File: src/rtl/irs3_dac_scheduler_pkg.sv
// Shared constants, FSM state type and helpers for the IRS3 DAC scheduler.
// Optional readback verification is enabled with the macro IRS3_DAC_READBACK_EN.
package irs3_pkg;

    localparam int IRS3_NBITS       = 145;
    localparam int IRS3_CLR_TICKS   = 2;
    localparam int IRS3_LATCH_TICKS = 2;

    typedef enum logic [2:0] {
        CLEAR,
        IDLE,
        SHIFT,
        LATCH,
        VERIFY,
        DONE
    } irs3_state_e;

    // One-hot acknowledge vector for a requester index.
    function automatic logic [1:0] irs3_onehot(input logic idx);
        return idx ? 2'b10 : 2'b01;
    endfunction

endpackage

File: src/rtl/irs3_dac_scheduler_if.sv
// Requester-side bus of the IRS3 DAC scheduler: requests, patterns and status.
// The master modport is the requester side, the slave modport the scheduler.
interface irs3_dac_scheduler_if #(
    parameter int NBITS = 145
);
    logic [1:0]       req;
    logic [NBITS-1:0] pat0;
    logic [NBITS-1:0] pat1;
    logic [1:0]       ack;
    logic             busy;
    logic             grant;
    logic             verify_err;

    modport master (
        output req, pat0, pat1,
        input  ack, busy, grant, verify_err
    );

    modport slave (
        input  req, pat0, pat1,
        output ack, busy, grant, verify_err
    );
endinterface

File: src/rtl/irs3_dac_scheduler_tick_gen.sv
// Tick-enable divider: one CLK-wide pulse every HALF_PERIOD+1 CLK cycles.
// The counter runs freely from reset so tick phase is fixed relative to RST.
module irs3_tick_gen #(
    parameter int HALF_PERIOD = 255
) (
    input  logic i_clk,
    input  logic i_rst,
    output logic o_tick
);
    logic [7:0] r_cnt;
    logic       w_wrap;

    assign w_wrap = (r_cnt == 8'(HALF_PERIOD));
    assign o_tick = w_wrap;

    // Free-running divide counter, wrapping at HALF_PERIOD.
    always_ff @(posedge i_clk) begin
        // NOTE: sequential state uses <= so every flop samples pre-edge values.
        if (i_rst) begin
            r_cnt <= '0;
        end else if (w_wrap) begin
            r_cnt <= '0;
        end else begin
            r_cnt <= r_cnt + 8'd1;
        end
    end
endmodule

File: src/rtl/irs3_dac_scheduler.sv
// Round-robin arbitrated loader for the IRS3 145-bit DAC shift register.
// Serializes the granted pattern on SCLK/SIN (MSB first) and latches with PCLK.
// Define IRS3_DAC_READBACK_EN to add the SHOUT readback verify pass.
module irs3_dac_scheduler
    import irs3_pkg::*;
#(
    parameter int HALF_PERIOD = 255,
    parameter int NBITS       = IRS3_NBITS
) (
    input  logic                i_clk,
    input  logic                i_rst,
    irs3_dac_scheduler_if.slave io_bus,
    output logic                o_sclk,
    output logic                o_sin,
    output logic                o_pclk,
    output logic                o_regclr,
    input  logic                i_shout
);
    localparam int CW = $clog2(NBITS);

    irs3_state_e      r_state,   w_nxt_state;
    logic             r_grant,   w_nxt_grant;
    logic [NBITS-1:0] r_shreg,   w_nxt_shreg;
    logic [CW-1:0]    r_bit_cnt, w_nxt_bit_cnt;
    logic [1:0]       r_tcnt,    w_nxt_tcnt;
    logic             r_phase_b, w_nxt_phase_b;
    logic             r_sclk,    w_nxt_sclk;
    logic             r_sin,     w_nxt_sin;
    logic             r_pclk,    w_nxt_pclk;
    logic             r_regclr,  w_nxt_regclr;
    logic             w_tick;
    logic             w_win;
`ifdef IRS3_DAC_READBACK_EN
    logic [NBITS-1:0] r_rb,      w_nxt_rb;
    logic             r_verr,    w_nxt_verr;
`else
    logic             w_unused_shout;
    assign w_unused_shout = i_shout;
`endif

    irs3_tick_gen #(.HALF_PERIOD(HALF_PERIOD)) u_tick_gen (
        .i_clk  (i_clk),
        .i_rst  (i_rst),
        .o_tick (w_tick)
    );

    // Round-robin pick: with both requests pending, the one not granted last wins.
    always_comb begin
        w_win = io_bus.req[1];
        if (io_bus.req == 2'b11) begin
            w_win = ~r_grant;
        end
    end

    // Next-state and next-pin logic; pins only move on ticks.
    always_comb begin
        // NOTE: every next-value signal gets its default first; a branch that skipped one would infer a latch.
        w_nxt_state   = r_state;
        w_nxt_grant   = r_grant;
        w_nxt_shreg   = r_shreg;
        w_nxt_bit_cnt = r_bit_cnt;
        w_nxt_tcnt    = r_tcnt;
        w_nxt_phase_b = r_phase_b;
        w_nxt_sclk    = r_sclk;
        w_nxt_sin     = r_sin;
        w_nxt_pclk    = r_pclk;
        w_nxt_regclr  = r_regclr;
`ifdef IRS3_DAC_READBACK_EN
        w_nxt_rb      = r_rb;
        w_nxt_verr    = r_verr;
`endif
        unique case (r_state)
            CLEAR: begin
                if (w_tick) begin
                    if (r_tcnt == 2'(IRS3_CLR_TICKS - 1)) begin
                        w_nxt_regclr = 1'b0;
                        w_nxt_tcnt   = '0;
                        w_nxt_state  = IDLE;
                    end else begin
                        w_nxt_tcnt = r_tcnt + 2'd1;
                    end
                end
            end
            IDLE: begin
                if (|io_bus.req) begin
                    w_nxt_grant   = w_win;
                    w_nxt_shreg   = w_win ? io_bus.pat1 : io_bus.pat0;
                    w_nxt_bit_cnt = '0;
                    w_nxt_phase_b = 1'b0;
                    w_nxt_state   = SHIFT;
`ifdef IRS3_DAC_READBACK_EN
                    w_nxt_rb      = w_win ? io_bus.pat1 : io_bus.pat0;
                    w_nxt_verr    = 1'b0;
`endif
                end
            end
            SHIFT: begin
                if (w_tick) begin
                    if (!r_phase_b) begin
                        w_nxt_sin     = r_shreg[NBITS-1];
                        w_nxt_sclk    = 1'b0;
                        w_nxt_phase_b = 1'b1;
                    end else begin
                        w_nxt_sclk    = 1'b1;
                        w_nxt_shreg   = {r_shreg[NBITS-2:0], 1'b0};
                        w_nxt_phase_b = 1'b0;
                        if (r_bit_cnt == CW'(NBITS - 1)) begin
                            w_nxt_bit_cnt = '0;
                            w_nxt_tcnt    = '0;
                            w_nxt_state   = LATCH;
                        end else begin
                            w_nxt_bit_cnt = r_bit_cnt + 1'b1;
                        end
                    end
                end
            end
            LATCH: begin
                if (w_tick) begin
                    if (r_tcnt == 2'd0) begin
                        w_nxt_sclk = 1'b0;
                        w_nxt_pclk = 1'b1;
                        w_nxt_tcnt = 2'd1;
                    end else if (r_tcnt == 2'(IRS3_LATCH_TICKS)) begin
                        w_nxt_pclk = 1'b0;
                        w_nxt_tcnt = '0;
`ifdef IRS3_DAC_READBACK_EN
                        w_nxt_state = VERIFY;
`else
                        w_nxt_state = DONE;
`endif
                    end else begin
                        w_nxt_tcnt = r_tcnt + 2'd1;
                    end
                end
            end
`ifdef IRS3_DAC_READBACK_EN
            VERIFY: begin
                // Clock out the chip contents with zero SIN; SCLK is left high after
                // the last rise and drops on the next load's first tick.
                if (w_tick) begin
                    if (!r_phase_b) begin
                        w_nxt_sin     = 1'b0;
                        w_nxt_sclk    = 1'b0;
                        w_nxt_phase_b = 1'b1;
                    end else begin
                        w_nxt_sclk    = 1'b1;
                        w_nxt_phase_b = 1'b0;
                        w_nxt_rb      = {r_rb[NBITS-2:0], 1'b0};
                        if (i_shout != r_rb[NBITS-1]) begin
                            w_nxt_verr = 1'b1;
                        end
                        if (r_bit_cnt == CW'(NBITS - 1)) begin
                            w_nxt_bit_cnt = '0;
                            w_nxt_state   = DONE;
                        end else begin
                            w_nxt_bit_cnt = r_bit_cnt + 1'b1;
                        end
                    end
                end
            end
`endif
            DONE: begin
                w_nxt_state = IDLE;
            end
            default: begin
                w_nxt_state = IDLE;
            end
        endcase
    end

    // State and pin registers; RST aborts any load and restarts the REGCLR pulse.
    always_ff @(posedge i_clk) begin
        if (i_rst) begin
            r_state   <= CLEAR;
            r_grant   <= 1'b1;
            r_shreg   <= '0;
            r_bit_cnt <= '0;
            r_tcnt    <= '0;
            r_phase_b <= 1'b0;
            r_sclk    <= 1'b0;
            r_sin     <= 1'b0;
            r_pclk    <= 1'b0;
            r_regclr  <= 1'b1;
`ifdef IRS3_DAC_READBACK_EN
            r_rb      <= '0;
            r_verr    <= 1'b0;
`endif
        end else begin
            r_state   <= w_nxt_state;
            r_grant   <= w_nxt_grant;
            r_shreg   <= w_nxt_shreg;
            r_bit_cnt <= w_nxt_bit_cnt;
            r_tcnt    <= w_nxt_tcnt;
            r_phase_b <= w_nxt_phase_b;
            r_sclk    <= w_nxt_sclk;
            r_sin     <= w_nxt_sin;
            r_pclk    <= w_nxt_pclk;
            r_regclr  <= w_nxt_regclr;
`ifdef IRS3_DAC_READBACK_EN
            r_rb      <= w_nxt_rb;
            r_verr    <= w_nxt_verr;
`endif
        end
    end

    assign o_sclk   = r_sclk;
    assign o_sin    = r_sin;
    assign o_pclk   = r_pclk;
    assign o_regclr = r_regclr;

    assign io_bus.ack   = (r_state == DONE) ? irs3_onehot(r_grant) : 2'b00;
    assign io_bus.busy  = (r_state == SHIFT) || (r_state == LATCH) || (r_state == VERIFY);
    assign io_bus.grant = r_grant;
`ifdef IRS3_DAC_READBACK_EN
    assign io_bus.verify_err = r_verr;
`else
    assign io_bus.verify_err = 1'b0;
`endif
endmodule

File: src/flat_wrapper.sv
// flat-port wrapper written by rule: the top's interface ports become plain ports
module irs3_dac_scheduler_flat import irs3_pkg::*;
#(
    parameter int HALF_PERIOD = 255,
    parameter int NBITS       = IRS3_NBITS
)
  (i_clk, i_rst, o_sclk, o_sin, o_pclk, o_regclr, i_shout, io_bus_req, io_bus_pat0, io_bus_pat1, io_bus_ack, io_bus_busy, io_bus_grant, io_bus_verify_err);
  irs3_dac_scheduler_if #(.NBITS(NBITS)) io_bus_i ();
  input  logic i_clk;
  input  logic i_rst;
  output logic o_sclk;
  output logic o_sin;
  output logic o_pclk;
  output logic o_regclr;
  input  logic i_shout;
  input wire logic [$bits(io_bus_i.req)-1:0] io_bus_req;
  input wire logic [$bits(io_bus_i.pat0)-1:0] io_bus_pat0;
  input wire logic [$bits(io_bus_i.pat1)-1:0] io_bus_pat1;
  output wire logic [$bits(io_bus_i.ack)-1:0] io_bus_ack;
  output wire logic [$bits(io_bus_i.busy)-1:0] io_bus_busy;
  output wire logic [$bits(io_bus_i.grant)-1:0] io_bus_grant;
  output wire logic [$bits(io_bus_i.verify_err)-1:0] io_bus_verify_err;
  assign io_bus_i.req = io_bus_req;
  assign io_bus_i.pat0 = io_bus_pat0;
  assign io_bus_i.pat1 = io_bus_pat1;
  assign io_bus_ack = io_bus_i.ack;
  assign io_bus_busy = io_bus_i.busy;
  assign io_bus_grant = io_bus_i.grant;
  assign io_bus_verify_err = io_bus_i.verify_err;
  irs3_dac_scheduler #(.HALF_PERIOD(HALF_PERIOD), .NBITS(NBITS)) u_core (.i_clk(i_clk), .i_rst(i_rst), .io_bus(io_bus_i), .o_sclk(o_sclk), .o_sin(o_sin), .o_pclk(o_pclk), .o_regclr(o_regclr), .i_shout(i_shout));
endmodule
File: config.mk
export PLATFORM = ihp-sg13g2
export DESIGN_NAME = irs3_dac_scheduler_flat
export DESIGN_NICKNAME = d
export VERILOG_FILES = /design/src/rtl/irs3_dac_scheduler_pkg.sv /design/src/rtl/irs3_dac_scheduler_if.sv /design/src/rtl/irs3_dac_scheduler_tick_gen.sv /design/src/rtl/irs3_dac_scheduler.sv /design/src/flat_wrapper.sv
export SDC_FILE = /design/constraint.sdc
export NUM_CORES = 1
export LEC_CHECK = 0
export BUFFER_PORTS_ARGS = -buffer_cell sg13g2_buf_2
export CORE_ASPECT_RATIO = 2
export CORE_MARGIN = 22
export CORE_UTILIZATION = 50
export CTS_BUF_LIST = sg13g2_buf_4 sg13g2_buf_8
export DETAILED_ROUTE_END_ITERATION = 12
export HOLD_SLACK_MARGIN = 0.02
export PLACE_DENSITY = 0.85
export SLEW_MARGIN = 10
export SYNTH_ARGS = -nofsm -noshare
export SYNTH_HDL_FRONTEND = slang
export SYNTH_SLANG_ARGS = --single-unit
File: constraint.sdc
create_clock -name i_clk -period 1.4 [get_ports i_clk]
set_clock_uncertainty 0.15 [all_clocks]
set_input_delay 0.07 -clock i_clk [delete_from_list [all_inputs] [get_ports i_clk]]
set_output_delay 0.07 -clock i_clk [all_outputs]
set_load 0.05 [all_outputs]
File: ihp-sg13g2_excerpts/config.mk
# From ihp-sg13g2/config.mk (excerpt)
# A value set with ?= is a default, which the design's own settings replace.
export DONT_USE_CELLS += \
sg13g2_lgcp_1 \
sg13g2_sighold \
sg13g2_slgcp_1 \
sg13g2_dfrbp_2
export IO_PLACER_V ?= Metal2
export IO_PLACER_H ?= Metal3
export CORE_MARGIN ?= 17.5
export PLACE_DENSITY ?= 0.65
export MIN_ROUTING_LAYER    ?= Metal2
export MAX_ROUTING_LAYER    ?= Metal5
File: ihp-sg13g2_excerpts/tech.lef
# From ihp-sg13g2/lef/sg13g2_tech.lef (excerpt)
LAYER Metal1
  TYPE ROUTING ;
  DIRECTION HORIZONTAL ;
  PITCH 0.42 ;
  WIDTH 0.16 ;
END Metal1
LAYER Metal2
  TYPE ROUTING ;
  DIRECTION VERTICAL ;
  PITCH 0.48 ;
  WIDTH 0.20 ;
END Metal2
LAYER Metal3
  TYPE ROUTING ;
  DIRECTION HORIZONTAL ;
  PITCH 0.42 ;
  WIDTH 0.20 ;
END Metal3
LAYER Metal4
  TYPE ROUTING ;
  DIRECTION VERTICAL ;
  PITCH 0.48 ;
  WIDTH 0.20 ;
END Metal4
LAYER Metal5
  TYPE ROUTING ;
  DIRECTION HORIZONTAL ;
  PITCH 0.42 ;
  WIDTH 0.20 ;
END Metal5
# From ihp-sg13g2/lef/sg13g2_stdcell.lef (excerpt)
SITE CoreSite
  CLASS CORE ;
  SIZE 0.48 BY 3.78 ;
END CoreSite
File: ihp-sg13g2_excerpts/setRC.tcl
# From ihp-sg13g2/setRC.tcl (excerpt)
# kohm/um and pF/um, for estimates until the routed wires are extracted.
set_layer_rc -layer Metal2 -resistance 2.53519E-03 -capacitance 1.69121E-04
set_layer_rc -layer Metal3 -resistance 1.54329E-03 -capacitance 1.82832E-04
set_layer_rc -layer Metal4 -resistance 6.31424E-04 -capacitance 1.66454E-04
set_layer_rc -layer Metal5 -resistance 6.84051E-04 -capacitance 8.57431E-05
set_wire_rc -signal -resistance 2.07259E-03 -capacitance 1.73072E-04
set_wire_rc -clock -resistance 2.48603E-03 -capacitance 1.44812E-04
File: ihp-sg13g2_excerpts/cells.lib
/* An excerpt, not the whole library; the values are those that the flow read. It holds, for a
   selection of cell families, the type with the most instances after synthesis of run 1. It also
   covers part of the worst setup path after layout of run 1. Delay tables are given for some arcs
   of that path. Further tables are examples, with their first few index points only. Everything
   else is left out. */
/* ihp-sg13g2/lib/sg13g2_stdcell_typ_1p20V_25C.lib */
library (sg13g2_stdcell_typ_1p20V_25C) {
  delay_model : table_lookup;
  capacitive_load_unit (1,pf);
  leakage_power_unit : "1pW";
  time_unit : "1ns";
  voltage_unit : "1V";
  input_threshold_pct_fall : 50;
  input_threshold_pct_rise : 50;
  nom_temperature : 25;
  nom_voltage : 1.2;
  output_threshold_pct_fall : 50;
  output_threshold_pct_rise : 50;
  slew_lower_threshold_pct_fall : 20;
  slew_lower_threshold_pct_rise : 20;
  slew_upper_threshold_pct_fall : 80;
  slew_upper_threshold_pct_rise : 80;
  operating_conditions (sg13g2_stdcell_typ_1p20V_25C) {
    process : 1;
    temperature : 25;
    voltage : 1.2;
  }
  lu_table_template (TIMING_DELAY_7x7ds1) {
    variable_1 : input_net_transition;
    variable_2 : total_output_net_capacitance;
  }
  power_lut_template (passive_POWER_7x1ds1) {
    variable_1 : input_transition_time;
  }
  cell (sg13g2_a21oi_1) {
    area : 9.072;
    cell_leakage_power : 114.477;
    pin (Y) {
      direction : "output";
      function : "!((A1*A2)+B1)";
    }
    pin (A1) {
      direction : "input";
      capacitance : 0.00301392;
    }
    pin (A2) {
      direction : "input";
      capacitance : 0.00304949;
    }
    pin (B1) {
      direction : "input";
      capacitance : 0.00287829;
    }
  }
  cell (sg13g2_dfrbpq_1) {
    area : 48.9888;
    cell_leakage_power : 510.516;
    pin (Q) {
      direction : "output";
      function : "IQ";
    }
    pin (CLK) {
      direction : "input";
      capacitance : 0.00276968;
      internal_power () {
        rise_power (passive_POWER_7x1ds1) {
          index_1 ("0.0186, 0.0966");
          values ( \
            "0.0110468, 0.0106605" \
          );
        }
      }
    }
    pin (D) {
      direction : "input";
      capacitance : 0.00141962;
    }
    pin (RESET_B) {
      direction : "input";
      capacitance : 0.00508666;
    }
    ff (IQ,IQN) {
      clear : "RESET_B'";
      clocked_on : "CLK";
      next_state : "D";
    }
  }
  cell (sg13g2_dfrbpq_2) {
    area : 50.8032;
    pin (Q) {
      direction : "output";
      function : "IQ";
      timing () {
        related_pin : "CLK";
        timing_sense : non_unate;
        timing_type : rising_edge;
        cell_rise (TIMING_DELAY_7x7ds1) {
          index_1 ("0.0186, 0.0966, 0.174, 0.3294, 0.6408, 1.263, 2.5074");
          index_2 ("0.001, 0.0468, 0.078, 0.1296, 0.216, 0.36, 0.6");
          values ( \
            "0.167479, 0.239245, 0.282804, 0.354412, 0.474129, 0.673521, 1.006", \
            "0.205028, 0.276785, 0.320311, 0.392013, 0.511729, 0.711206, 1.04357", \
            "0.230715, 0.302456, 0.345941, 0.417511, 0.537241, 0.736556, 1.0695", \
            "0.269105, 0.340814, 0.384362, 0.455974, 0.575667, 0.774967, 1.10725", \
            "0.3243, 0.396061, 0.439583, 0.511148, 0.630938, 0.830225, 1.16242", \
            "0.400433, 0.47233, 0.515871, 0.587529, 0.707205, 0.906748, 1.23883", \
            "0.502744, 0.575123, 0.618683, 0.690349, 0.810033, 1.00941, 1.34157" \
          );
        }
      }
    }
    pin (CLK) {
      direction : "input";
      capacitance : 0.00277906;
    }
    pin (D) {
      direction : "input";
      capacitance : 0.00142328;
    }
    pin (RESET_B) {
      direction : "input";
      capacitance : 0.00513072;
    }
    ff (IQ,IQN) {
      clear : "RESET_B'";
      clocked_on : "CLK";
      next_state : "D";
    }
  }
  cell (sg13g2_nand2_1) {
    area : 7.2576;
    cell_leakage_power : 81.2456;
    pin (Y) {
      direction : "output";
      function : "!(A*B)";
    }
    pin (A) {
      direction : "input";
      capacitance : 0.00288593;
    }
    pin (B) {
      direction : "input";
      capacitance : 0.00297812;
    }
  }
  cell (sg13g2_nor2b_2) {
    area : 12.7008;
    pin (Y) {
      direction : "output";
      function : "!(A+!B_N)";
      timing () {
        related_pin : "B_N";
        timing_sense : positive_unate;
        timing_type : combinational;
        cell_rise (TIMING_DELAY_7x7ds1) {
          index_1 ("0.0186, 0.0966, 0.174, 0.3294, 0.6408, 1.263, 2.5074");
          index_2 ("0.001, 0.0468, 0.078, 0.1296, 0.216, 0.36, 0.6");
          values ( \
            "0.0785573, 0.213982, 0.30378, 0.452294, 0.700361, 1.11411, 1.80351", \
            "0.116584, 0.252127, 0.34221, 0.490906, 0.739416, 1.15316, 1.84362", \
            "0.14183, 0.278166, 0.368214, 0.51686, 0.765546, 1.17908, 1.86885", \
            "0.178896, 0.316831, 0.406917, 0.555457, 0.803968, 1.21797, 1.90772", \
            "0.230183, 0.372619, 0.462722, 0.611102, 0.859727, 1.27363, 1.96328", \
            "0.299348, 0.451771, 0.541562, 0.690273, 0.938432, 1.35275, 2.04218", \
            "0.39223, 0.563752, 0.653312, 0.801278, 1.05065, 1.46385, 2.15312" \
          );
        }
      }
    }
    pin (A) {
      direction : "input";
      capacitance : 0.00567165;
    }
    pin (B_N) {
      direction : "input";
      capacitance : 0.00268047;
    }
  }
  cell (sg13g2_o21ai_1) {
    area : 9.072;
    cell_leakage_power : 126.64;
    pin (Y) {
      direction : "output";
      function : "!((A1+A2)*B1)";
      timing () {
        related_pin : "A2";
        timing_sense : negative_unate;
        timing_type : combinational;
        cell_rise (TIMING_DELAY_7x7ds1) {
          index_1 ("0.0186, 0.0966, 0.174, 0.3294, 0.6408, 1.263, 2.5074");
          index_2 ("0.001, 0.0234, 0.039, 0.0648, 0.108, 0.18, 0.3");
          values ( \
            "0.0584838, 0.216364, 0.323736, 0.501108, 0.797254, 1.29094, 2.11355", \
            "0.0878974, 0.251992, 0.359716, 0.537206, 0.834034, 1.32767, 2.1505", \
            "0.108542, 0.286795, 0.394957, 0.572486, 0.869307, 1.3633, 2.186", \
            "0.138326, 0.351492, 0.466028, 0.646014, 0.942668, 1.43697, 2.25916", \
            "0.182284, 0.454787, 0.590403, 0.787454, 1.09313, 1.58775, 2.4096", \
            "0.246029, 0.602823, 0.773941, 1.01491, 1.36082, 1.8818, 2.7062", \
            "0.341258, 0.812032, 1.03885, 1.34698, 1.78162, 2.39048, 3.28783" \
          );
        }
      }
    }
    pin (A1) {
      direction : "input";
      capacitance : 0.00337155;
    }
    pin (A2) {
      direction : "input";
      capacitance : 0.0033406;
    }
    pin (B1) {
      direction : "input";
      capacitance : 0.00320963;
    }
  }
}
# --- The excerpt's cells in the synthesized netlist of run 1 ---
synth_cell_usage:
  columns: ["cell_type", "count", "area_um2"]
  rows:
  - ["dfrbpq_1", 172, 8426.1]
  - ["a21oi_1", 161, 1460.6]
  - ["nand2_1", 157, 1139.4]
  - ["o21ai_1", 155, 1406.2]
  - ["nor2b_2", 1, 12.7]
  - ["types not in the excerpt (30)", 501, 6299.6]
  - ["all cells", 1147, 18744.5]

# --- Cell delays on the worst setup path of the routed design of run 1 ---
# Extracted parasitics: loads include the wires, and delays are computed at the effective capacitance, not at the whole load.
layout_launch:
  path_kind: "register -> register"
  launch_clock_arrival_ns: 0.3192
layout_arcs:
  columns: ["cell_type", "pins", "edge_in_out", "wire_delay_in_ns", "input_slew_ns", "output_load_pF", "arc_delay_ns"]
  rows:
  - ["dfrbpq_2", "CLK to Q", "rise to rise", 0.0000, 0.0330, 0.0336, 0.2250]
  - ["nor2b_2", "B_N to Y", "rise to rise", 0.0003, 0.0788, 0.0146, 0.1482]
  - ["and3_2", "A to X", "rise to rise", 0.0002, 0.0815, 0.0237, 0.1840]
  - ["a21o_2", "A1 to X", "rise to rise", 0.0001, 0.0723, 0.0163, 0.1381]
  - ["nand2_2", "A to Y", "rise to fall", 0.0004, 0.0496, 0.0106, 0.0589]
  - ["buf_8", "A to X", "fall to fall", 0.0001, 0.0471, 0.1256, 0.1185]
  - ["buf_2", "A to X", "fall to fall", 0.0020, 0.0636, 0.0479, 0.1453]
  - ["o21ai_1", "A2 to Y", "fall to rise", 0.0005, 0.0826, 0.0249, 0.2557]
layout_path_end:
  arrival_time_ns: 1.5973
  required_time_ns: 1.3768
  slack_ns: -0.2206

==> qor.yml, run 1 <==
die:
  fp.dieH_um: 317.8
  n_tap_cell: 0
  start_util_pct: 50.35
  die_area_um2: 57500
  ios: 304
  fp-row-count: 72
  die-width_um: 180.9
  core-area_um2: 37230
drt:
  dr.pass1.iters: 5
  wl_per_cell_um: 39.41
  num_vias: 14150
  drt_iter0_markers: 1856
  post-route-drc-count: 0
  ant_nets: 0
  vias_per_cell: 6.803
  drt_wl_total_mm: 81.98
logic_synthesis:
  ys_warn_count: 1
  syn-instance-count: 1147
  ys.flop_type: "dfrbpq_1"
  ys_ff_latch: 172
  syn_area_um2: 18740
  synth_cell_types: 35
  synth_seq_area_share_pct: 44.95
  synth_area_per_cell_um2: 16.34
timing:
  post-route-min-period_ps: 1621
  rsz0062_at_grt: "yes"
  maxSlewViolCount: 0
  layout_setup_ws_ps: -220.6
  worstMarginPinSlew_ps: 270.6
  drv_fanout: 1
  final_hold_viol_count: 0
  period_share_pct: 115.8
  setup_viol: 142
  slew_headroom_pct: 89.21
  fmaxAchievable_mhz: 617.1
  finalSetupTns_ps: -11110
final_layout:
  finalNonFillerCells: 2080
  synthToLayoutAreaGrowth_pct: 65.88
  fill_cells: 1053
  layout_commonest_cell: "buf_2"
  finish.net_count: 2365
  final_cell_mix: "338 x buf_2, 293 x dlygate4sd3_1, 172 x tiehi"
  layout-drive-gt1-share_pct: 26.83
  diodes: 0
cts:
  clk_latency_ps: 320
  h-tree-depth: 5
  clk_pin_slew_ps: 30
  cts.sinks: 172
  cts_made_buffers: 49
  cts_buffer_depth: 3
  clk_root_buffer_cell: "buf_8"
  cts_tree: "done"
flow_run:
  cap_violations: 0
power:
  p_clk_share_pct: 33.1
  p_leak_uw: 0.7720
  ir_drop_mv: 19.19
  switching_share_pct: 19.08
  p_seq_share_pct: 51.7
  internal-power_uw: 10460
  power_uw: 12930
  power_density_nw_per_um2: 415.7
  switchingPower_uw: 2467
  combPwrFrac_pct: 15.3
worst_setup_path:
  critPathKind: "flip-flop to flip-flop"
  setup.worst_path.start_class: "flip-flop"
  required_ps: 1380
  crit_fanout: 8
  max_stage_delay_ps: 260
  worstPathArrival_ps: 1600
  crit_path_end_kind: "flip-flop"
  worst_path_max_delay_cell: "o21ai_1"
  crit_chain: "nor2b_2 -> and3_2 -> a21o_2 -> nand2_2 -> buf_8 -> buf_2 -> o21ai_1"
placed_design:
  numPortBuffers: 301
  dp_hpwl_mm: 36.00
  dp_cells: 1713
  gp_congestion: 0.5953
  dp_slack_ps: -281.8
grt:
  grt_overflow: 0
  first_global_vias: 12990
  antenna_found_initial: 0
  grt_usage_pct: 17.28
  grt_max_degree: 17
  grt_pass1_wl_mm: 108.3
run_status:
  status: "finished with violations"
  violations: "max-fanout violations, negative setup slack"
min_path:
  hold_class: "flip-flop to flip-flop"
flip-flops by register name, summed over array words and instances (netlist names):
signal and cells:
u_core.r_shreg 145, u_core.r_bit_cnt 8, u_core.u_tick_gen.r_cnt 8, u_core.r_state 3, u_core.r_tcnt 2, u_core.io_bus.grant 1, u_core.o_pclk 1, u_core.o_regclr 1
u_core.o_sclk 1, u_core.o_sin 1, u_core.r_phase_b 1
area by class of cell:
cell class | instances | area, um2 | share of cell area [%]
Timing Repair Buffer | 804 | 10870 | 34.97
Multi-Input combinational cell | 863 | 9272 | 29.82
Sequential cell | 172 | 8435 | 27.13
Tie cell | 173 | 1256 | 4.038
Clock buffer | 49 | 1156 | 3.717
Clock inverter | 12 | 65.32 | 0.2101
Inverter | 7 | 38.10 | 0.1225
cells in the mapped netlist (all sizes together), types with 6 or more instances:
master    n  share of area (%)
nand3     9               0.44
buf     103                6.6
nor4      6               0.35
nand4     9               0.52
and3      6               0.41
mux2    150                 15
and2    149                7.2
o21ai   155                7.5
nor2     18               0.70
a21oi   162                7.9
inv       7               0.20
dfrbpq  172                 45
nor3      8               0.39
nor2b     6               0.31
nand2   158                6.1
path summary, 6_finish.rpt:
kind / start / to / slack, ps / cells after the start
max: u_core.r_state[1]$_SDFFE_PP0P_ / u_core.r_shreg[74]$_SDFFE_PP0P_ / -220 / 7
max reg2reg: u_core.r_state[1]$_SDFFE_PP0P_ / u_core.r_shreg[74]$_SDFFE_PP0P_ / -220 / 7
min reg2reg: u_core.r_shreg[50]$_SDFFE_PP0P_ / u_core.r_shreg[50]$_SDFFE_PP0P_ / 130 / 2
min: u_core.r_shreg[50]$_SDFFE_PP0P_ / u_core.r_shreg[50]$_SDFFE_PP0P_ / 130 / 2
metal layers:
layer   share of wire (%)  wire length, um  vias to the layer above  GRT usage (%)
Metal1                  -                -                     5775              -
Metal5               0.40              330                        -              0
Metal3                 35            28980                     1541          21.14
Metal4                 19            15920                       56          5.736
Metal2                 45            36740                     6779          45.95
timing repair:
action / in CTS / in global routing
setup endpoints to repair: 137 / 158
pin swaps: 8 / 48
hold endpoints to repair: 161 / 2
setup buffers: 4 / 12
gates resized for setup: 61 / 106
hold buffers: 292 / 2
power by group through the flow:
stage	registers, uW	logic [uW]	clock network [uW]
2_1_floorplan	6740	582	0
3_3_place_gp	6740	1060	0
3_5_place_dp	6740	1080	0
4_1_cts	6680	1650	4110
5_1_grt	6680	2030	4460
6_report	6680	1970	4270
critical path, delay by kind of cell (launching register included):
kind            cells  cell delay (ps)
simple gates        3              390
buf+inv             2              270
flops               1              220
compound gates      2              400
kinds of logic after synthesis:
kind of cell | synth area share (%)
mux | 14.52
other cells | 0.07744
buf+inv | 6.776
simple gates | 17.28
xor+xnor | 0.5421
flops | 44.95
compound gates | 15.86
metrics by stage:
| stage | instance area, um2 | hold WS (ps) | utilization, % |
|---|---|---|---|
| after global placement | 23840 | 120.3 | 64.04 |
| after floorplan | 19990 | 65.04 | - |
| after detailed placement | 23860 | 124.8 | 64.10 |
| after CTS | 30320 | -68.90 | 81.43 |
| final | 31090 | 133.1 | 83.51 |
| after global routing | 31090 | 153.1 | 83.51 |
Note: power is estimated with default switching activity, not from simulation.
==> inputs of run 2 (changes only) <==
--- a/config.mk
+++ b/config.mk
@@ -12,7 +12,7 @@
 export CTS_BUF_LIST = sg13g2_buf_4 sg13g2_buf_8
 export DETAILED_ROUTE_END_ITERATION = 12
 export HOLD_SLACK_MARGIN = 0.02
-export PLACE_DENSITY = 0.85
+export PLACE_DENSITY = 0.9
 export SLEW_MARGIN = 10
 export SYNTH_ARGS = -nofsm -noshare
 export SYNTH_HDL_FRONTEND = slang
==> run 2 against run 1 <==
Effect of this change:
- the run still ends with max-fanout violations, negative setup slack unresolved
- critical path depth up 1
- first-iteration DRC count down 6.0%
- hold slack better by 0.95 ps
- flip-flop and latch count stayed put
- clock-buffer cell count unchanged
- sequential power is essentially flat
- utilization about the same
- critical endpoint is now u_core.r_shreg[121]$_SDFFE_PP0P_
==> qor.yml, run 2 (same netlist as run 1, synthesis figures left out) <==
run_status:
  status: "finished with violations"
  violations: "max-fanout violations, negative setup slack"
cts:
  clk_pin_slew_ps: 30  # about the same
  h-tree-depth: 5  # unchanged
  clk_latency_ps: 330  # about the same
  cts_tree: "done"
  cts_buffer_depth: 3  # unchanged
  cts.sinks: 172  # unchanged
  clk_root_buffer_cell: "buf_8"
  cts_made_buffers: 49  # unchanged
placed_design:
  dp_cells: 1710  # -0.18%
  gp_congestion: 0.6164  # +3.5%
  numPortBuffers: 301  # unchanged
  place_area_um2: 23800  # -0.28%
  dp_hpwl_mm: 36.50  # +1.4%
min_path:
  hp-start: "u_core.r_shreg[30]$_SDFFE_PP0P_"
  hold_class: "flip-flop to flip-flop"
worst_setup_path:
  setup.worst_path.start_class: "flip-flop"
  path_delay_family: "simple AND/OR/NAND/NOR gates"
  crit_fanout: 7  # -1
  critPathKind: "flip-flop to flip-flop"
  crit_path_end_kind: "flip-flop"
  path_common_cell: "buf_8"
  worst_path_max_delay_cell: "dfrbpq_2"
  crit_chain: "nor2b_1 -> and3_1 -> a21o_2 -> nand2_2 -> buf_8 -> buf_16 -> buf_8 -> o21ai_1"
  r2r-start: "u_core.r_state[0]$_SDFFE_PP0P_"
  worstPathArrival_ps: 1610  # about the same
  crit_path_start: "u_core.r_state[0]$_SDFFE_PP0P_"
  crit_buf_inv: 3  # +1
  max_stage_delay_ps: 230  # -30 ps
  required_ps: 1380  # about the same
die:
  fp.dieH_um: 317.8  # unchanged
  die_area_um2: 57500  # unchanged
  start_util_pct: 50.35  # unchanged
  n_tap_cell: 0  # unchanged
  die-width_um: 180.9  # unchanged
  core-area_um2: 37230  # unchanged
  fp-row-count: 72  # unchanged
  ios: 304  # unchanged
power:
  combPwrFrac_pct: 15.2  # about the same
  p_clk_share_pct: 33.4  # +0.3 points
  p_leak_uw: 0.7796  # +0.98%
  internal-power_uw: 10450  # -0.11%
  switching_share_pct: 19.55  # +0.46 points
  power_density_nw_per_um2: 417.7  # +0.46%
  p_seq_share_pct: 51.4  # -0.3 points
  ir_drop_mv: 13.13  # -32%
  switchingPower_uw: 2539  # +2.9%
drt:
  wl_metal2_mm: 36.38  # -0.99%
  vias_per_cell: 6.930  # +1.9%
  post-route-drc-count: 0  # unchanged
  highest-signal-layer: "Metal5"
  dr.pass1.iters: 5  # unchanged
  num_vias: 14440  # +2.0%
  drt_iter0_markers: 1745  # -6.0%
  ant_nets: 0  # unchanged
  wl_metal3_mm: 30.50  # +5.3%
  wl_per_cell_um: 40.97  # +4.0%
  wl_metal4_mm: 18.32  # +15%
  drt_wl_total_mm: 85.35  # +4.1%
grt:
  grt_overflow: 0  # unchanged
  grt_pass1_wl_mm: 109.1  # +0.78%
  grt_max_degree: 17  # unchanged
  grt_usage_pct: 17.40  # +0.11 points
  antenna_found_initial: 0  # unchanged
  first_global_vias: 13320  # +2.5%
final_layout:
  regMostFlops: "u_core.r_shreg"
  synthToLayoutAreaGrowth_pct: 65.89  # about the same
  reg_top3: "u_core.r_shreg x145, u_core.r_bit_cnt x8, u_core.u_tick_gen.r_cnt x8"
  largest_reg_flops: 145  # unchanged
  final_cell_mix: "348 x buf_2, 293 x dlygate4sd3_1, 172 x tiehi"
  layout-drive-gt1-share_pct: 27.91  # +1.1 points
  layout_commonest_cell: "buf_2"
  postLayoutCellArea_um2: 31100  # about the same
  finalNonFillerCells: 2083  # +0.14%
  finish.net_count: 2367  # +0.085%
timing:
  layout_setup_ws_ps: -227.3  # -6.731 ps
  period_share_pct: 116.2  # +0.48 points
  worstMarginPinSlew_ps: 263.0  # -7.627 ps
  rsz0062_at_grt: "yes"
  post-route-min-period_ps: 1627  # +6.731 ps
  maxSlewViolCount: 0  # unchanged
  fmaxAchievable_mhz: 614.5  # -0.41%
  drv_fanout: 1  # unchanged
  setup_viol: 141  # -0.70%
  slew_headroom_pct: 89.51  # +0.30 points
  hold_ws_ps: 134.0  # +0.9490 ps
  final_hold_viol_count: 0  # unchanged
flow_run:
  cap_violations: 0  # unchanged
-- run 2: cell count changes in the layout (fill, tap and decap cells not counted), moves of 3 or more --
cell     delta
buf_1      -10
buf_2      +10
a21oi_1     -6
a21oi_2     +6
buf_16      -4
buf_4       +4
mux2_1      -3
mux2_2      +3
-- run 2: worst paths after layout --
| kind | endpoint | slack [ps] | cells after the start |
|---|---|---|---|
| worst min-delay path | u_core.r_shreg[30]$_SDFFE_PP0P_ | 130 | 2 |
| worst min register to register | u_core.r_shreg[30]$_SDFFE_PP0P_ | 130 | 2 |
| worst max register to register | u_core.r_shreg[121]$_SDFFE_PP0P_ | -230 | 8 |
| worst max-delay path | u_core.r_shreg[121]$_SDFFE_PP0P_ | -230 | 8 |
-- run 2: stage by stage --
| stage | total power, uW | util, % | setup slack (ps) | TNS, ps |
|---|---|---|---|---|
| floorplan | 7321 | - | -72.39 | -5846 |
| global placement | 7779 | 63.92 | 2.072 | 0 |
| detailed placement | 7805 | 63.92 | -60.46 | -1109 |
| CTS | 12370 | 80.38 | -0.1862 | -0.1862 |
| global route | 13200 | 83.50 | -238.9 | -15880 |
| finish | 12990 | 83.52 | -227.3 | -11960 |
-- run 2: power by group through the flow --
| stage | Combinational, uW | Clock, uW | Sequential, uW |
|---|---|---|---|
| global route | 2040 | 4490 | 6680 |
| finish | 1980 | 4330 | 6680 |
| floorplan | 582 | 0 | 6740 |
| detailed placement | 1070 | 0 | 6740 |
| global placement | 1040 | 0 | 6740 |
| CTS | 1590 | 4100 | 6680 |
-- run 2: cell type report --
type / instances / area [um2]
Clock buffer: 49 / 1156
Sequential cell: 172 / 8435
Inverter: 7 / 38.10
Fill cell: 1009 / 6136
Clock inverter: 12 / 65.32
Antenna cell: 1 / 5.443
Multi-Input combinational cell: 863 / 9326
Timing Repair Buffer: 806 / 10810
Tie cell: 173 / 1256
-- run 2: worst min-delay path: cells and delay by family (launching register included) --
kind	cells	cell delay [ps]
simple gates	1	40
compound gates	1	40
flops	1	170
-- run 2: what timing repair did --
item,CTS,global route
pin swaps,5,49
endpoints found under the setup margin,110,154
hold buffers,293,0
gates resized for setup,20,165
cloned,0,0
setup buffers,2,18
endpoints found under the hold margin,152,0
-- run 2: per-layer routing --
layer | vias to the layer above | global-route usage [%]
Metal3 | 1801 | 22.03
Metal1 | 5772 | -
Metal5 | - | 0
Metal4 | 44 | 7.337
Metal2 | 6819 | 43.71
==> inputs of run 3 (changes only) <==
--- a/config.mk
+++ b/config.mk
@@ -13,6 +13,7 @@
 export DETAILED_ROUTE_END_ITERATION = 12
 export HOLD_SLACK_MARGIN = 0.02
 export PLACE_DENSITY = 0.9
+export SKIP_CTS_REPAIR_TIMING = 1
 export SLEW_MARGIN = 10
 export SYNTH_ARGS = -nofsm -noshare
 export SYNTH_HDL_FRONTEND = slang
==> run 3 against run 2 <==
Effect of this change:
- the flow still finishes with violations (max-fanout violations, negative setup slack)
- sequential power about the same
- setup slack better by 74 ps
- flip-flop and latch count unchanged
- critical path type is now primary input to flip-flop
- critical endpoint is now u_core.r_shreg[92]$_SDFFE_PP0P_
- highest routed layer unchanged
==> qor.yml, run 3 (same netlist as run 1, synthesis figures left out) <==
run_status:
  status: "finished with violations"
  violations: "max-fanout violations, negative setup slack"
placed_design:
  gp_congestion: 0.6164  # unchanged
  dp_hpwl_mm: 36.50  # unchanged
  numPortBuffers: 301  # unchanged
  dp_cells: 1710  # unchanged
die:
  n_tap_cell: 0  # unchanged
  fp-row-count: 72  # unchanged
  die_area_um2: 57500  # unchanged
  fp.dieH_um: 317.8  # unchanged
  die-width_um: 180.9  # unchanged
  start_util_pct: 50.35  # unchanged
  core-area_um2: 37230  # unchanged
  ios: 304  # unchanged
worst_setup_path:
  crit_path_end_kind: "flip-flop"
  max_stage_delay_ps: 380  # +150 ps
  crit_path_start: "io_bus_req[1]"
  worst_path_max_delay_cell: "dlygate4sd3_1"
  critPathKind: "primary input to flip-flop"
  r2r-start: "u_core.r_state[1]$_SDFFE_PP0P_"
  worstPathArrival_ps: 1590  # -20 ps
  crit_chain: "dlygate4sd3_1 -> buf_2 -> inv_1 -> a21oi_2 -> buf_8 -> buf_2 -> buf_1 -> mux2_1 -> a21oi_1 -> o21ai_1"
  path_common_cell: "buf_2"
  required_ps: 1430  # +50 ps
  crit_fanout: 7  # unchanged
  setup.worst_path.start_class: "primary input"
timing:
  final_hold_viol_count: 0  # unchanged
  drv_fanout: 1  # unchanged
  post-route-min-period_ps: 1553  # -73.90 ps
  rsz0062_at_grt: "yes"
  fmaxAchievable_mhz: 643.7  # +4.8%
  layout_setup_ws_ps: -153.4  # +73.90 ps
  worstMarginPinSlew_ps: 230.8  # -32.16 ps
  period_share_pct: 111.0  # -5.3 points
  setup_viol: 127  # -9.9%
  maxSlewViolCount: 0  # unchanged
  slew_headroom_pct: 90.80  # +1.3 points
cts:
  clk_latency_ps: 310  # -20 ps
  cts_buffer_depth: 3  # unchanged
  h-tree-depth: 5  # unchanged
  cts_made_buffers: 49  # unchanged
  cts_tree: "done"
  clk_root_buffer_cell: "buf_8"
  clk_pin_slew_ps: 30  # about the same
  cts.sinks: 172  # unchanged
final_layout:
  finalNonFillerCells: 2073  # -0.48%
  largest_reg_flops: 145  # unchanged
  layout-drive-gt1-share_pct: 25.86  # -2.0 points
  diodes: 0  # -1
  regMostFlops: "u_core.r_shreg"
  fin_util_pct: 82.54  # -0.97 points
  final_cell_mix: "350 x buf_2, 291 x dlygate4sd3_1, 172 x tiehi"
  finish.net_count: 2358  # -0.38%
  reg_top3: "u_core.r_shreg x145, u_core.r_bit_cnt x8, u_core.u_tick_gen.r_cnt x8"
  synthToLayoutAreaGrowth_pct: 63.95
  layout_commonest_cell: "buf_2"
power:
  ir_drop_mv: 13.30  # +1.3%
  power_density_nw_per_um2: 416.5  # -0.27%
  p_leak_uw: 0.7963  # +2.1%
drt:
  vias_per_cell: 6.683  # -3.6%
  drt_wl_total_mm: 78.00  # -8.6%
  post-route-drc-count: 0  # unchanged
  dr.pass1.iters: 7  # +2
  wl_per_cell_um: 37.63  # -8.2%
  num_vias: 13850  # -4.0%
  drt_iter0_markers: 1633  # -6.4%
  ant_nets: 0  # unchanged
flow_run:
  cap_violations: 0  # unchanged
grt:
  first_global_vias: 9847  # -26%
  grt_max_degree: 17  # unchanged
  antenna_found_initial: 0  # unchanged
  grt_overflow: 0  # unchanged
  grt_usage_pct: 10.32  # -7.1 points
  grt_pass1_wl_mm: 68.28  # -37%
min_path:
  hold_class: "primary input to flip-flop"
  hp-start: "io_bus_pat1[59]"
-- run 3: cell count changes in the layout (fill, tap and decap cells not counted), sizes merged --
cell	delta
antennanp	-1
buf	-7
dlygate4sd3	-2
-- run 3: cell type report --
class                   instances  area, um2
clock buffers                  49       1156
multi-input cells             863       9194
fillers                      1009       6499
repair buffers                797      10590
inverters                       7      38.10
clock inverters                12      65.32
tie cells                     173       1256
flip-flops and latches        172       8433
-- run 3: per-stage QoR --
stage	hold slack (ps)	TNS, ps	total power, uW	cell area [um2]	worst slack, ps
2_1_floorplan	65.04	-5846	7321	19990	-72.39
4_1_cts	-234.0	-2781	11860	25020	-92.77
3_5_place_dp	99.49	-1109	7805	23800	-60.46
6_report	25.83	-5760	12800	30730	-153.4
5_1_grt	18.32	-11400	13050	30730	-176.3
3_3_place_gp	101.7	0	7779	23800	2.072
-- run 3: final timing paths --
check / to / slack (ps) / cells past startpoint
worst max register to register: u_core.r_shreg[78]$_SDFFE_PP0P_ / -150 / 8
worst min register to register: u_core.r_shreg[42]$_SDFFE_PP0P_ / 130 / 2
worst max-delay path: u_core.r_shreg[92]$_SDFFE_PP0P_ / -150 / 10
worst min-delay path: u_core.r_shreg[59]$_SDFFE_PP0P_ / 30 / 4
-- run 3: worst max-delay path: cells and delay by family --
family,cells,cell delay (ps)
AOI/OAI and AO/OA,3,350
buffers and inverters,6,950
muxes,1,210
-- run 3: metal layers --
metal / track usage (%) / wire (um) / vias up
Metal1: - / - / 5751
Metal2: 28.23 / 36000 / 6601
Metal3: 14.35 / 28350 / 1458
Metal4: 0.3964 / 13510 / 43
Metal5: 0 / 144 / -
-- run 3: where the power goes --
part,total [uW],switching [uW],internal (uW)
Clock,4220,1630,2590
Combinational,1900,739,1160
Sequential,6680,9.54,6670
